[src/rtl/apb_requester_if.sv]
// Bus bundle for apb_requester: core-side command/response handshakes plus the APB completer-facing signals.
// The master modport is the requester's view; the slave modport is the view of whatever surrounds it.
interface apb_requester_if #(
    parameter int ADDR_W = 32,
    parameter int DATA_W = 32
);
    localparam int STRB_W = DATA_W / 8;

    // command channel
    logic              cmd_valid;
    logic              cmd_ready;
    logic [ADDR_W-1:0] cmd_addr;
    logic              cmd_write;
    logic [DATA_W-1:0] cmd_wdata;
    logic [STRB_W-1:0] cmd_strobe;

    // response channel
    logic              rsp_valid;
    logic              rsp_ready;
    logic [DATA_W-1:0] rsp_rdata;
    logic              rsp_err;

    // APB
    logic [ADDR_W-1:0] Paddr;
    logic              Psel;
    logic              Penable;
    logic              Pwrite;
    logic [DATA_W-1:0] Pwdata;
    logic [STRB_W-1:0] strobe;
    logic [DATA_W-1:0] Prdata;
    logic              Pready;

    modport master (
        input  cmd_valid, cmd_addr, cmd_write, cmd_wdata, cmd_strobe,
        input  rsp_ready, Prdata, Pready,
        output cmd_ready, rsp_valid, rsp_rdata, rsp_err,
        output Paddr, Psel, Penable, Pwrite, Pwdata, strobe
    );

    modport slave (
        output cmd_valid, cmd_addr, cmd_write, cmd_wdata, cmd_strobe,
        output rsp_ready, Prdata, Pready,
        input  cmd_ready, rsp_valid, rsp_rdata, rsp_err,
        input  Paddr, Psel, Penable, Pwrite, Pwdata, strobe
    );
endinterface

[src/rtl/apb_requester.sv]
// Single-outstanding APB requester: takes one command, runs SETUP/ACCESS, and returns data/status on the
// response channel. A wait-state watchdog aborts an ACCESS phase that a completer never finishes.
module apb_requester #(
    parameter int ADDR_W  = 32,
    parameter int DATA_W  = 32,
    parameter int TIMEOUT = 16,
    parameter int TO_W    = 8
) (
    input  logic           clock,
    input  logic           reset,
    apb_requester_if.master bus
);
    localparam int STRB_W = DATA_W / 8;
    // The watchdog fires on the TIMEOUT-th low-Pready ACCESS cycle, when the counter still shows TIMEOUT-1.
    localparam logic [TO_W-1:0] TO_LAST = TO_W'((TIMEOUT > 0) ? TIMEOUT - 1 : 0);
    localparam bit WDOG_EN = (TIMEOUT != 0);

    typedef enum logic [1:0] {IDLE, SETUP, ACCESS, RESP} state_t;

    typedef struct packed {
        logic [ADDR_W-1:0] addr;
        logic              write;
        logic [DATA_W-1:0] wdata;
        logic [STRB_W-1:0] strobe;
        logic              sel;
        logic              enable;
    } apb_t;

    typedef struct packed {
        logic              valid;
        logic [DATA_W-1:0] rdata;
        logic              err;
    } rsp_t;

    state_t            state, state_nxt;
    apb_t              apb, apb_nxt;
    rsp_t              rsp, rsp_nxt;
    logic              cmd_ready, cmd_ready_nxt;
    logic [TO_W-1:0]   wdog, wdog_nxt;

    always_ff @(posedge clock) begin
        if (reset) begin
            state     <= IDLE;
            apb       <= '0;
            rsp       <= '0;
            cmd_ready <= 1'b1;
            wdog      <= '0;
        end else begin
            state     <= state_nxt;
            apb       <= apb_nxt;
            rsp       <= rsp_nxt;
            cmd_ready <= cmd_ready_nxt;
            wdog      <= wdog_nxt;
        end
    end

    always_comb begin
        state_nxt     = state;
        apb_nxt       = apb;
        rsp_nxt       = rsp;
        cmd_ready_nxt = cmd_ready;
        wdog_nxt      = wdog;

        case (state)
            IDLE: begin
                if (bus.cmd_valid) begin
                    state_nxt      = SETUP;
                    cmd_ready_nxt  = 1'b0;
                    apb_nxt.addr   = bus.cmd_addr;
                    apb_nxt.write  = bus.cmd_write;
                    // reads drive zero data and strobes on the bus
                    apb_nxt.wdata  = bus.cmd_write ? bus.cmd_wdata  : '0;
                    apb_nxt.strobe = bus.cmd_write ? bus.cmd_strobe : '0;
                    apb_nxt.sel    = 1'b1;
                    apb_nxt.enable = 1'b0;
                end
            end

            SETUP: begin
                state_nxt      = ACCESS;
                apb_nxt.enable = 1'b1;
            end

            ACCESS: begin
                if (bus.Pready) begin
                    state_nxt      = RESP;
                    apb_nxt.sel    = 1'b0;
                    apb_nxt.enable = 1'b0;
                    rsp_nxt.valid  = 1'b1;
                    rsp_nxt.rdata  = apb.write ? '0 : bus.Prdata;
                    rsp_nxt.err    = 1'b0;
                    wdog_nxt       = '0;
                end else if (WDOG_EN && (wdog == TO_LAST)) begin
                    state_nxt      = RESP;
                    apb_nxt.sel    = 1'b0;
                    apb_nxt.enable = 1'b0;
                    rsp_nxt.valid  = 1'b1;
                    rsp_nxt.rdata  = '0;
                    rsp_nxt.err    = 1'b1;
                    wdog_nxt       = '0;
                end else begin
                    wdog_nxt = wdog + 1'b1;
                end
            end

            RESP: begin
                if (bus.rsp_ready) begin
                    state_nxt     = IDLE;
                    rsp_nxt.valid = 1'b0;
                    cmd_ready_nxt = 1'b1;
                end
            end

            default: begin
                state_nxt     = IDLE;
                cmd_ready_nxt = 1'b1;
            end
        endcase
    end

    assign bus.cmd_ready = cmd_ready;
    assign bus.rsp_valid = rsp.valid;
    assign bus.rsp_rdata = rsp.rdata;
    assign bus.rsp_err   = rsp.err;
    assign bus.Paddr     = apb.addr;
    assign bus.Psel      = apb.sel;
    assign bus.Penable   = apb.enable;
    assign bus.Pwrite    = apb.write;
    assign bus.Pwdata    = apb.wdata;
    assign bus.strobe    = apb.strobe;
endmodule
[src/flat_wrapper.sv]
// flat-port wrapper written by rule: the top's interface ports become plain ports
module apb_requester_flat 
#(
    parameter int ADDR_W  = 32,
    parameter int DATA_W  = 32,
    parameter int TIMEOUT = 16,
    parameter int TO_W    = 8
)
  (clock, reset, bus_cmd_valid, bus_cmd_addr, bus_cmd_write, bus_cmd_wdata, bus_cmd_strobe, bus_rsp_ready, bus_Prdata, bus_Pready, bus_cmd_ready, bus_rsp_valid, bus_rsp_rdata, bus_rsp_err, bus_Paddr, bus_Psel, bus_Penable, bus_Pwrite, bus_Pwdata, bus_strobe);
  apb_requester_if #(.ADDR_W(ADDR_W), .DATA_W(DATA_W)) bus_i ();
  input  logic clock;
  input  logic reset;
  input wire logic [$bits(bus_i.cmd_valid)-1:0] bus_cmd_valid;
  input wire logic [$bits(bus_i.cmd_addr)-1:0] bus_cmd_addr;
  input wire logic [$bits(bus_i.cmd_write)-1:0] bus_cmd_write;
  input wire logic [$bits(bus_i.cmd_wdata)-1:0] bus_cmd_wdata;
  input wire logic [$bits(bus_i.cmd_strobe)-1:0] bus_cmd_strobe;
  input wire logic [$bits(bus_i.rsp_ready)-1:0] bus_rsp_ready;
  input wire logic [$bits(bus_i.Prdata)-1:0] bus_Prdata;
  input wire logic [$bits(bus_i.Pready)-1:0] bus_Pready;
  output wire logic [$bits(bus_i.cmd_ready)-1:0] bus_cmd_ready;
  output wire logic [$bits(bus_i.rsp_valid)-1:0] bus_rsp_valid;
  output wire logic [$bits(bus_i.rsp_rdata)-1:0] bus_rsp_rdata;
  output wire logic [$bits(bus_i.rsp_err)-1:0] bus_rsp_err;
  output wire logic [$bits(bus_i.Paddr)-1:0] bus_Paddr;
  output wire logic [$bits(bus_i.Psel)-1:0] bus_Psel;
  output wire logic [$bits(bus_i.Penable)-1:0] bus_Penable;
  output wire logic [$bits(bus_i.Pwrite)-1:0] bus_Pwrite;
  output wire logic [$bits(bus_i.Pwdata)-1:0] bus_Pwdata;
  output wire logic [$bits(bus_i.strobe)-1:0] bus_strobe;
  assign bus_i.cmd_valid = bus_cmd_valid;
  assign bus_i.cmd_addr = bus_cmd_addr;
  assign bus_i.cmd_write = bus_cmd_write;
  assign bus_i.cmd_wdata = bus_cmd_wdata;
  assign bus_i.cmd_strobe = bus_cmd_strobe;
  assign bus_i.rsp_ready = bus_rsp_ready;
  assign bus_i.Prdata = bus_Prdata;
  assign bus_i.Pready = bus_Pready;
  assign bus_cmd_ready = bus_i.cmd_ready;
  assign bus_rsp_valid = bus_i.rsp_valid;
  assign bus_rsp_rdata = bus_i.rsp_rdata;
  assign bus_rsp_err = bus_i.rsp_err;
  assign bus_Paddr = bus_i.Paddr;
  assign bus_Psel = bus_i.Psel;
  assign bus_Penable = bus_i.Penable;
  assign bus_Pwrite = bus_i.Pwrite;
  assign bus_Pwdata = bus_i.Pwdata;
  assign bus_strobe = bus_i.strobe;
  apb_requester #(.ADDR_W(ADDR_W), .DATA_W(DATA_W), .TIMEOUT(TIMEOUT), .TO_W(TO_W)) u_core (.clock(clock), .reset(reset), .bus(bus_i));
endmodule
[config.mk]
export PLATFORM = ihp-sg13g2
export DESIGN_NAME = apb_requester_flat
export DESIGN_NICKNAME = d
export VERILOG_FILES = /design/src/rtl/apb_requester_if.sv /design/src/rtl/apb_requester.sv /design/src/flat_wrapper.sv
export SDC_FILE = /design/constraint.sdc
export NUM_CORES = 1
export LEC_CHECK = 0
export BUFFER_PORTS_ARGS = -buffer_cell sg13g2_buf_2
export CELL_PAD_IN_SITES_DETAIL_PLACEMENT = 1
export CELL_PAD_IN_SITES_GLOBAL_PLACEMENT = 2
export CORE_MARGIN = 20
export CORE_UTILIZATION = 32
export DETAILED_ROUTE_END_ITERATION = 12
export GPL_ROUTABILITY_DRIVEN = 0
export PLACE_DENSITY = 0.83
export SYNTH_ARGS = -nofsm -noshare
export SYNTH_HDL_FRONTEND = slang
export SYNTH_SLANG_ARGS = --single-unit
[constraint.sdc]
create_clock -name clock -period 1.2 [get_ports clock]
set_input_delay 0.12 -clock clock [delete_from_list [all_inputs] [get_ports clock]]
set_output_delay 0.12 -clock clock [all_outputs]
set_load 0.01 [all_outputs]
==> results of run 1 <==
==> per-stage QoR <==
stage,util,TNS (ps)
4_1_cts,0.559,0
5_1_grt,0.561,-16.8
6_report,0.561,0
3_3_place_gp,0.439,0
3_5_place_dp,0.439,0
2_1_floorplan,-,0
==> state kept, by name (all words and copies together) (netlist names) <==
signal / count
u_core.bus.strobe: 4
u_core.bus.Penable: 1
u_core.wdog: 8
u_core.bus.Paddr: 32
u_core.state: 2
u_core.bus.rsp_err: 1
u_core.bus.Pwdata: 32
u_core.bus.rsp_valid: 1
u_core.bus.Psel: 1
u_core.bus.rsp_rdata: 32
u_core.bus.Pwrite: 1
u_core.bus.cmd_ready: 1
==> what timing repair did <==
action / in CTS / in global routing
endpoints found under the hold margin: 101 / 0
hold buffers: 103 / 0
setup buffers: 0 / 3
gates resized for setup: 0 / 15
endpoints found under the setup margin: 0 / 56
==> worst paths after layout <==
kind,endpoint,depth (start not counted)
max,u_core.bus.rsp_rdata[18],7
min,u_core.bus.Psel,3
max reg2reg,u_core.bus.rsp_rdata[18],7
min reg2reg,u_core.bus.Pwdata[3],2
==> cell usage in the layout (no fill, tap or decap), types with 4 or more instances in the layout <==
cell type / netlist / final
tiehi: 1 / 116
xor2_1: 5 / 5
o21ai_1: 5 / 5
buf_4: 0 / 9
and2_1: 33 / 33
nor2_1: 12 / 11
buf_2: 4 / 225
a21o_1: 33 / 33
buf_1: 29 / 36
dlygate4sd3_1: 0 / 103
buf_8: 4 / 36
a21oi_1: 76 / 76
inv_1: 5 / 17
buf_16: 0 / 16
nand2_1: 106 / 106
nand4_1: 4 / 4
dfrbpq_1: 116 / 116
nand3_1: 39 / 39
==> power groups by stage <==
stage,Combinational (mW),Clock (mW),Sequential [mW]
after global placement,0.729,0,5.58
after global routing,1.10,5.87,5.56
after floorplan,0.315,0,5.60
after CTS,0.964,5.62,5.55
after detailed placement,0.750,0,5.59
final,0.992,5.56,5.55
==> critical path, cell delays in order, from the launching register on <==
cell	delay [ps]
dfrbpq_1	200
nand2b_2	150
nor4_2	160
buf_8	120
buf_8	80
buf_4	110
and2_1	100
a21o_1	80
==> routing by layer <==
metal   global-route usage  part of all wire
Metal4             0.00248             0.017
Metal5                   0                 0
Metal2               0.240              0.59
Metal3               0.123              0.40
==> cell families (layout without fill, tap and decap cells) <==
group | Yosys count | after routing
AND/OR/NAND/NOR | 207 | 207
AO/OA/AOI/OAI | 118 | 118
flip-flops | 116 | 116
buffers and inverters | 42 | 442
XOR/XNOR | 5 | 5
other | 1 | 116
multiplexers | 1 | 1
==> final cells by class <==
cell class                 instances  area share
multi-input combinational        331       0.197
clock inverter                    12     0.00426
tie                              116      0.0549
sequential                       116       0.371
timing repair buffer             376       0.273
inverter                           5     0.00178
clock buffer                      49      0.0981
==> summary.txt, run 1 <==
Detailed routing
  • Metal3 WL: 11100 microns
  • DR WL/cell: between 20 and 30 microns
  • DRT iter0 DRCs: approximately 180
  • Vias post-DR: around 5100
  • Final ANT Viol Nets: 0
  • Metal2 wire length: about 16000 microns
  • Vias per cell: around 5.0
  • Drt drc: 0
  • Metal4 wire len: 467 microns
  • Post-Route WL: approximately 28000 microns
  • Drt first pass iters: 4

CTS
  • Clock slew at reported path FFs: about 20 ps
  • CTS root buf: buf_8
  • CTS tree: done
  • Number of clock sinks: about 120
  • H-Tree Level Count: 5
  • Latest clock arrival within the worst-skew pair: around 370 ps
  • Total CTS buffers: ~50
  • Maximum clock path buffer count: 3

Synth
  • Simple-gate portion of the synthesized area: 0.188
  • Mux cell area share after synthesis: 0.00200
  • Largest family of logic cells by synthesized area: simple AND/OR/NAND/NOR gates
  • Avg Inst Size Synth: roughly 18 sq um
  • Synth top area cells: dfrbpq_1, nand2_1, a21oi_1, a21o_1, nand3_1
  • Most frequent cell after synthesis: dfrbpq_1
  • Top FF cell, synth: dfrbpq_1
  • Top-area cell type share of the netlist area: 0.627
  • #FFs+latches synth: about 120
  • XOR/XNOR share of the synthesized area: 0.00801
  • Post-Synthesis Cells: between 400 and 500
  • Cell taking the most area after synthesis: dfrbpq_1
  • Synth warnings: 1
  • Synth unique cells: 29
  • Commonest cells post-synth: dfrbpq_1, nand2_1, a21oi_1
  • Seq/Total Area, Yosys: 0.627
  • Syn Std Cell Area: between 0.009 and 0.01 sq mm
  • Complex-gate fraction of the synthesized area: 0.133

Final layout
  • Multi-input logic area: between 0.003 and 0.004 sq mm
  • FILL cells: 1784
  • Number of diodes: 0
  • Nets: 1101
  • Cell Count, Final, Fillers Out: 1005
  • Storage cell area: 0.00568 sq mm
  • Share of cells above drive strength 1: 0.290
  • Fin area: between 0.015 and 0.02 sq mm
  • Layout area overhead: 69.1%

STA
  • Slew @ Worst Pin: about 180 ps
  • RSZ-0062 raised after global routing: true
  • Minimum clock period: about 1100 ps
  • Final number of setup-violating endpoints: 0
  • Max_slew headroom: 0.929
  • Pins over their slew limit: 0
  • Hold Slack: about 27 ps
  • Final Hold Vio Count: 0
  • Final WS setup: 86.5 ps
  • Fmax: 898 MHz
  • Max-fanout violation count: 1
  • Crit share post-route: 0.928
  • Clk_skew: 9.94 ps

Outcome
  • Failing checks: max-fanout violations
  • Status: finished, violations left

Placed design
  • Cell Area, Placed: around 0.012 sq mm
  • Detailed Place HPWL: around 20000 microns
  • Dpl cells: around 840
  • Port Buffers: roughly 210
  • Pre-CTS setup slack: 35.8 ps

Worst setup path
  • Register-to-register setup slack: a little under 90 ps
  • Crit path from: u_core.state[0]
  • Startpoint Class: flop
  • CP Class: reg2reg
  • R2r startpoint: u_core.state[0]
  • Worst setup EP type: flop
  • Critical Path Fanout Max: 8
  • Critical Path RT: roughly 1400 ps
  • CP arrival: 1360 ps

Run
  • Max-cap viol count: 0

Power and ir drop
  • Sw frac: 0.176
  • Comb pwr share: 0.082
  • P_int: about 10 mW
  • Pwr Density: 790 mW/mm^2
  • Pwr Total: between 10 and 15 mW
  • VDD IR max: roughly 0.008 V
  • Part of the power in registers: 0.458
  • P_sw: ~2.1 mW
  • Clock power frac: 0.460
  • Pleak: around 800 nW

GRT
  • Largest net degree at the start of global routing: 17
  • Global-route wire length before repair: roughly 43000 microns
  • Initial antenna violation count: 0
  • Gr ovfl total: 0
  • Vias in the first global route: approximately 5700
  • Total GRT Usage: 0.0880

Floorplanning
  • Die area: 0.0434 sq mm
  • Die H: approximately 210 microns
  • Initial Util: 0.332
  • IO Count: between 200 and 250
  • Die width: between 200 and 250 microns
  • # Taps: 0
  • Core footprint: 0.0273 sq mm
  • Rows: 43

Min path
  • Min-delay worst type: in2reg
  • Hold_sp: reset
Note: power is estimated with default switching activity, not from simulation.
==> run 2: changes to the inputs <==
--- a/config.mk
+++ b/config.mk
@@ -12,2 +12,3 @@
 export CORE_UTILIZATION = 32
+export CTS_CLUSTER_DIAMETER = 200
 export DETAILED_ROUTE_END_ITERATION = 12
==> constraint.sdc (replaced) <==
create_clock -name clock -period 1.2 [get_ports clock]
set_input_delay 0.36 -clock clock [delete_from_list [all_inputs] [get_ports clock]]
set_output_delay 0.36 -clock clock [all_outputs]
set_load 0.01 [all_outputs]
==> summary.txt, run 2 (same netlist as run 1, synthesis figures left out) <==
CTS
  • Number of clock sinks: 116
  • Maximum clock path buffer count: 3
  • CTS Hold Bufs: 0
  • H-Tree Level Count: 5
  • Clock slew at reported path FFs: around 30 ps
  • Total CTS buffers: 49
  • CTS root buf: buf_8
  • Latest clock arrival within the worst-skew pair: ~370 ps
  • CTS tree: done

Worst setup path
  • Slowest cell on crit path: dfrbpq_1
  • CP max stage delay: between 200 and 250 ps
  • Worst setup EP type: flop
  • CP arrival: approximately 1400 ps
  • Critical Path Fanout Max: 7
  • Critical-path cell list: nand4_1, nor2_1, a21oi_2, buf_4, buf_1, a21o_1
  • CP Class: reg2reg
  • Critical Path RT: approximately 1500 ps
  • Startpoint Class: flop

GRT
  • Largest net degree at the start of global routing: 17
  • Global-route wire length before repair: around 37000 microns
  • Total GRT Usage: 0.0762
  • Initial antenna violation count: 0
  • Vias in the first global route: about 5100
  • Gr ovfl total: 0

Final layout
  • Fin area: between 0.01 and 0.015 sq mm
  • FILL cells: around 1900
  • Most common cell after layout, fill and taps aside: buf_2
  • Layout area overhead: 51.4%
  • Number of diodes: 0
  • Most frequent cells in the layout: buf_2, tiehi, dfrbpq_1
  • Nets: ~1000
  • Share of cells above drive strength 1: 0.321
  • Post-Route Utilization: 0.503

Power and ir drop
  • Pleak: 861 nW
  • VDD IR max: around 0.013 V
  • Pwr Total: between 10 and 15 mW
  • Pwr Density: between 800 and 900 mW/mm^2

STA
  • Final number of setup-violating endpoints: 0
  • Max_slew headroom: 0.871
  • Final Hold Vio Count: 0
  • Minimum clock period: 1100 ps
  • Hold Slack: approximately 160 ps
  • Pins over their slew limit: 0
  • Fmax: 908 MHz
  • Clk_skew: between 10 and 15 ps
  • Slew @ Worst Pin: ~320 ps
  • Crit share post-route: 0.918
  • Max-fanout violation count: 1

Detailed routing
  • DRT iter0 DRCs: 178
  • Drt first pass iters: 4
  • DR WL/cell: 27.0 microns
  • Post-Route WL: roughly 25000 microns
  • Vias per cell: about 5
  • Vias post-DR: ~4500
  • Drt drc: 0
  • Final ANT Viol Nets: 0

Placed design
  • Port Buffers: 211
  • Cell Area, Placed: 0.0121 sq mm
  • Detailed Place HPWL: approximately 20000 microns

Floorplanning
  • IO Count: between 200 and 250
  • Rows: 43
  • Die area: around 0.043 sq mm
  • # Taps: 0
  • Initial Util: 0.332
  • Core footprint: 0.0273 sq mm
  • Die width: between 200 and 250 microns
  • Die H: around 210 microns

Outcome
  • Status: finished, violations left
  • Failing checks: max-fanout violations

Run
  • Max-cap viol count: 0

Min path
  • Min-delay worst type: in2reg
run 2: through the flow:
stage               instances  worst slack, ps  setup TNS, ps
floorplan                 605             36.9              0
global placement          844            -39.3           -696
detailed placement        844            -63.7          -1860
CTS                       905             17.4              0
global route              909            -9.04          -11.5
finish                    909             98.3              0
run 2: metal layers:
metal	track usage	part of all wire	routed length, microns	up-vias
Metal1	-	-	-	2458
Metal2	0.198	0.57	14000	2006
Metal3	0.115	0.43	10500	27
Metal4	0.000310	0.0059	144	0
Metal5	0	0	0	-
run 2: layout make-up:
cell class | instances | area [sq um] | area share
sequential | 116 | 5680 | 0.414
multi-input combinational | 331 | 3020 | 0.220
timing repair buffer | 280 | 2580 | 0.188
clock buffer | 49 | 1500 | 0.110
tie | 116 | 842 | 0.0613
clock inverter | 12 | 65.3 | 0.00476
inverter | 5 | 27.2 | 0.00198
run 2: timing repair:
| action | in CTS | in global routing |
|---|---|---|
| setup endpoints to repair | 0 | 64 |
| setup buffers | 0 | 4 |
| gates resized for setup | 0 | 6 |
run 2: where the power goes:
group	switching (mW)	internal [mW]	total, mW
Combinational	0.428	0.354	0.782
Sequential	0.0703	5.48	5.55
Clock	1.55	3.97	5.52
run 2: final timing paths:
check / depth (start not counted) / from / slack (ps) / to
max: 6 / u_core.wdog[0] / 100 / u_core.bus.rsp_rdata[28]
min: 3 / bus_cmd_addr[31] / 160 / u_core.bus.Paddr[31]
max reg2reg: 6 / u_core.wdog[0] / 100 / u_core.bus.rsp_rdata[28]
min reg2reg: 2 / u_core.bus.Pwdata[18] / 290 / u_core.bus.Pwdata[18]
run 2: worst max-delay path, delay by kind of cell, from the launching register on:
kind | cells | cell delay (ps)
buf+inv | 2 | 210
flops | 1 | 240
simple gates | 2 | 280
compound gates | 2 | 240
==> run 3: changes to the inputs <==
Settings changed: CTS_BUF_LIST from default to sg13g2_buf_8, PLACE_DENSITY 0.83 to 0.85.
==> summary.txt, run 3 (same netlist as run 1, synthesis figures left out) <==
STA
  • Minimum clock period: approximately 1100 ps
  • Slew @ Worst Pin: 276 ps
  • Fmax: just under 900 MHz
  • Max-fanout violation count: 1
  • Pins over their slew limit: 0
  • Final number of setup-violating endpoints: 0
  • Clk_skew: 7.12 ps
  • Crit share post-route: 0.933
  • Fin Setup TNS: 0 ps
  • Final Hold Vio Count: 0
  • Max_slew headroom: 0.890
  • Hold Slack: between 200 and 250 ps

Min path
  • Hold path cells: 3
  • Hold Path Sink: u_core.bus.Paddr[31]
  • Hold_sp: bus_cmd_addr[31]
  • Min-delay worst type: in2reg

Floorplanning
  • IO Count: ~210
  • Core footprint: ~0.027 sq mm
  • Die width: 208 microns
  • Die area: roughly 0.043 sq mm
  • Initial Util: 0.332
  • Rows: 43
  • # Taps: 0
  • Die H: ~210 microns

Final layout
  • Most common cell after layout, fill and taps aside: buf_2
  • Fin area: ~0.013 sq mm
  • Number of diodes: 0
  • Most frequent cells in the layout: buf_2, tiehi, dfrbpq_1
  • Cell Count, Final, Fillers Out: 904
  • Nets: 1000
  • Multi-input logic area: just over 0.003 sq mm
  • Share of cells above drive strength 1: 0.323
  • FILL cells: 1893
  • Storage cell area: ~0.0057 sq mm
  • Layout area overhead: 48.3%

CTS
  • Number of clock sinks: ~120
  • CTS tree: done
  • CTS Hold Bufs: 0
  • Maximum clock path buffer count: 3
  • Clock slew at reported path FFs: 20 ps
  • Total CTS buffers: a little under 50
  • H-Tree Level Count: 5
  • Latest clock arrival within the worst-skew pair: approximately 300 ps
  • CTS root buf: buf_8

Worst setup path
  • Register-to-register setup slack: approximately 81 ps
  • R2r startpoint: u_core.state[0]
  • CP Class: reg2reg
  • Worst setup EP type: flop
  • Startpoint Class: flop
  • Crit path from: u_core.state[0]
  • Critical Path Fanout Max: 8
  • Critical Path RT: 1380 ps
  • CP arrival: ~1300 ps
  • Reg2Reg Depth: 7
  • FF-to-FF End: u_core.bus.rsp_rdata[20]

GRT
  • Gr ovfl total: 0
  • GR Layer Usage Metal2: 0.187
  • Vias in the first global route: around 5100
  • Global-route wire length before repair: approximately 36000 microns
  • Grt peak-use layer: Metal2
  • GRT Metal3 Usage: 0.122
  • Total GRT Usage: 0.0754
  • Largest net degree at the start of global routing: 17
  • Metal4 GRT Util: 0.000103
  • Initial antenna violation count: 0

Power and ir drop
  • VDD IR max: 0.0257 V
  • Pwr Density: ~800 mW/mm^2
  • Pwr Total: between 10 and 15 mW
  • Pleak: around 860 nW

Detailed routing
  • Final ANT Viol Nets: 0
  • Drt drc: 0
  • Post-Route WL: between 20000 and 25000 microns
  • DR WL/cell: between 20 and 30 microns
  • DRT iter0 DRCs: around 140
  • Vias post-DR: 4465
  • Vias per cell: ~5
  • Drt first pass iters: 4

Outcome
  • Status: finished, violations left
  • Failing checks: max-fanout violations

Placed design
  • Detailed Place HPWL: about 20000 microns
  • Port Buffers: about 210
  • Dpl cells: 840
  • Cell Area, Placed: around 0.012 sq mm

Run
  • Max-cap viol count: 0
## run 3: worst max-delay path by stage
stage	end	cells after the start	slack [ps]
detailed placement	u_core.bus.strobe[3]	8	-30
CTS	u_core.bus.rsp_rdata[20]	6	50
global route	u_core.bus.rsp_rdata[21]	7	-7
floorplan	u_core.bus.rsp_rdata[10]	5	40
global placement	u_core.bus.Pwdata[30]	7	-20
finish	u_core.bus.rsp_rdata[20]	7	80
## run 3: timing repair
action,in CTS,in global routing
endpoints found under the setup margin,0,16
setup buffers,0,3
resized for setup,0,4
## run 3: worst max-delay path: stages (launching register included)
cell      delay (ps)
dfrbpq_2         210
nand2b_2         170
buf_1            110
nor2_2            80
a21oi_2          100
buf_8            100
buf_2            110
a21o_1           130
## run 3: power by group
| group | switching, mW | internal [mW] | total, mW |
|---|---|---|---|
| combinational | 0.427 | 0.378 | 0.805 |
| clock | 1.38 | 3.01 | 4.39 |
| sequential | 0.0713 | 5.48 | 5.55 |
| total | 1.88 | 8.87 | 10.7 |
## run 3: layout make-up
type	count	share of cell area
clock buffers	49	0.0860
inverters	5	0.00202
tie cells	116	0.0626
multi-input cells	331	0.225
flip-flops and latches	116	0.423
clock inverters	12	0.00486
repair buffers	275	0.197
## run 3: per-stage QoR
stage | utilization | setup WS [ps]
floorplan | - | 36.9
global placement | 0.446 | -22.0
detailed placement | 0.446 | -34.3
CTS | 0.491 | 51.9
global route | 0.492 | -7.35
finish | 0.492 | 80.9
## run 3: routing by layer
metal	up-vias	routed length, microns	part of all wire
Metal5	-	0	0
Metal4	0	173	0.0072
Metal3	27	10800	0.45
Metal2	1994	13200	0.55
Metal1	2444	-	-
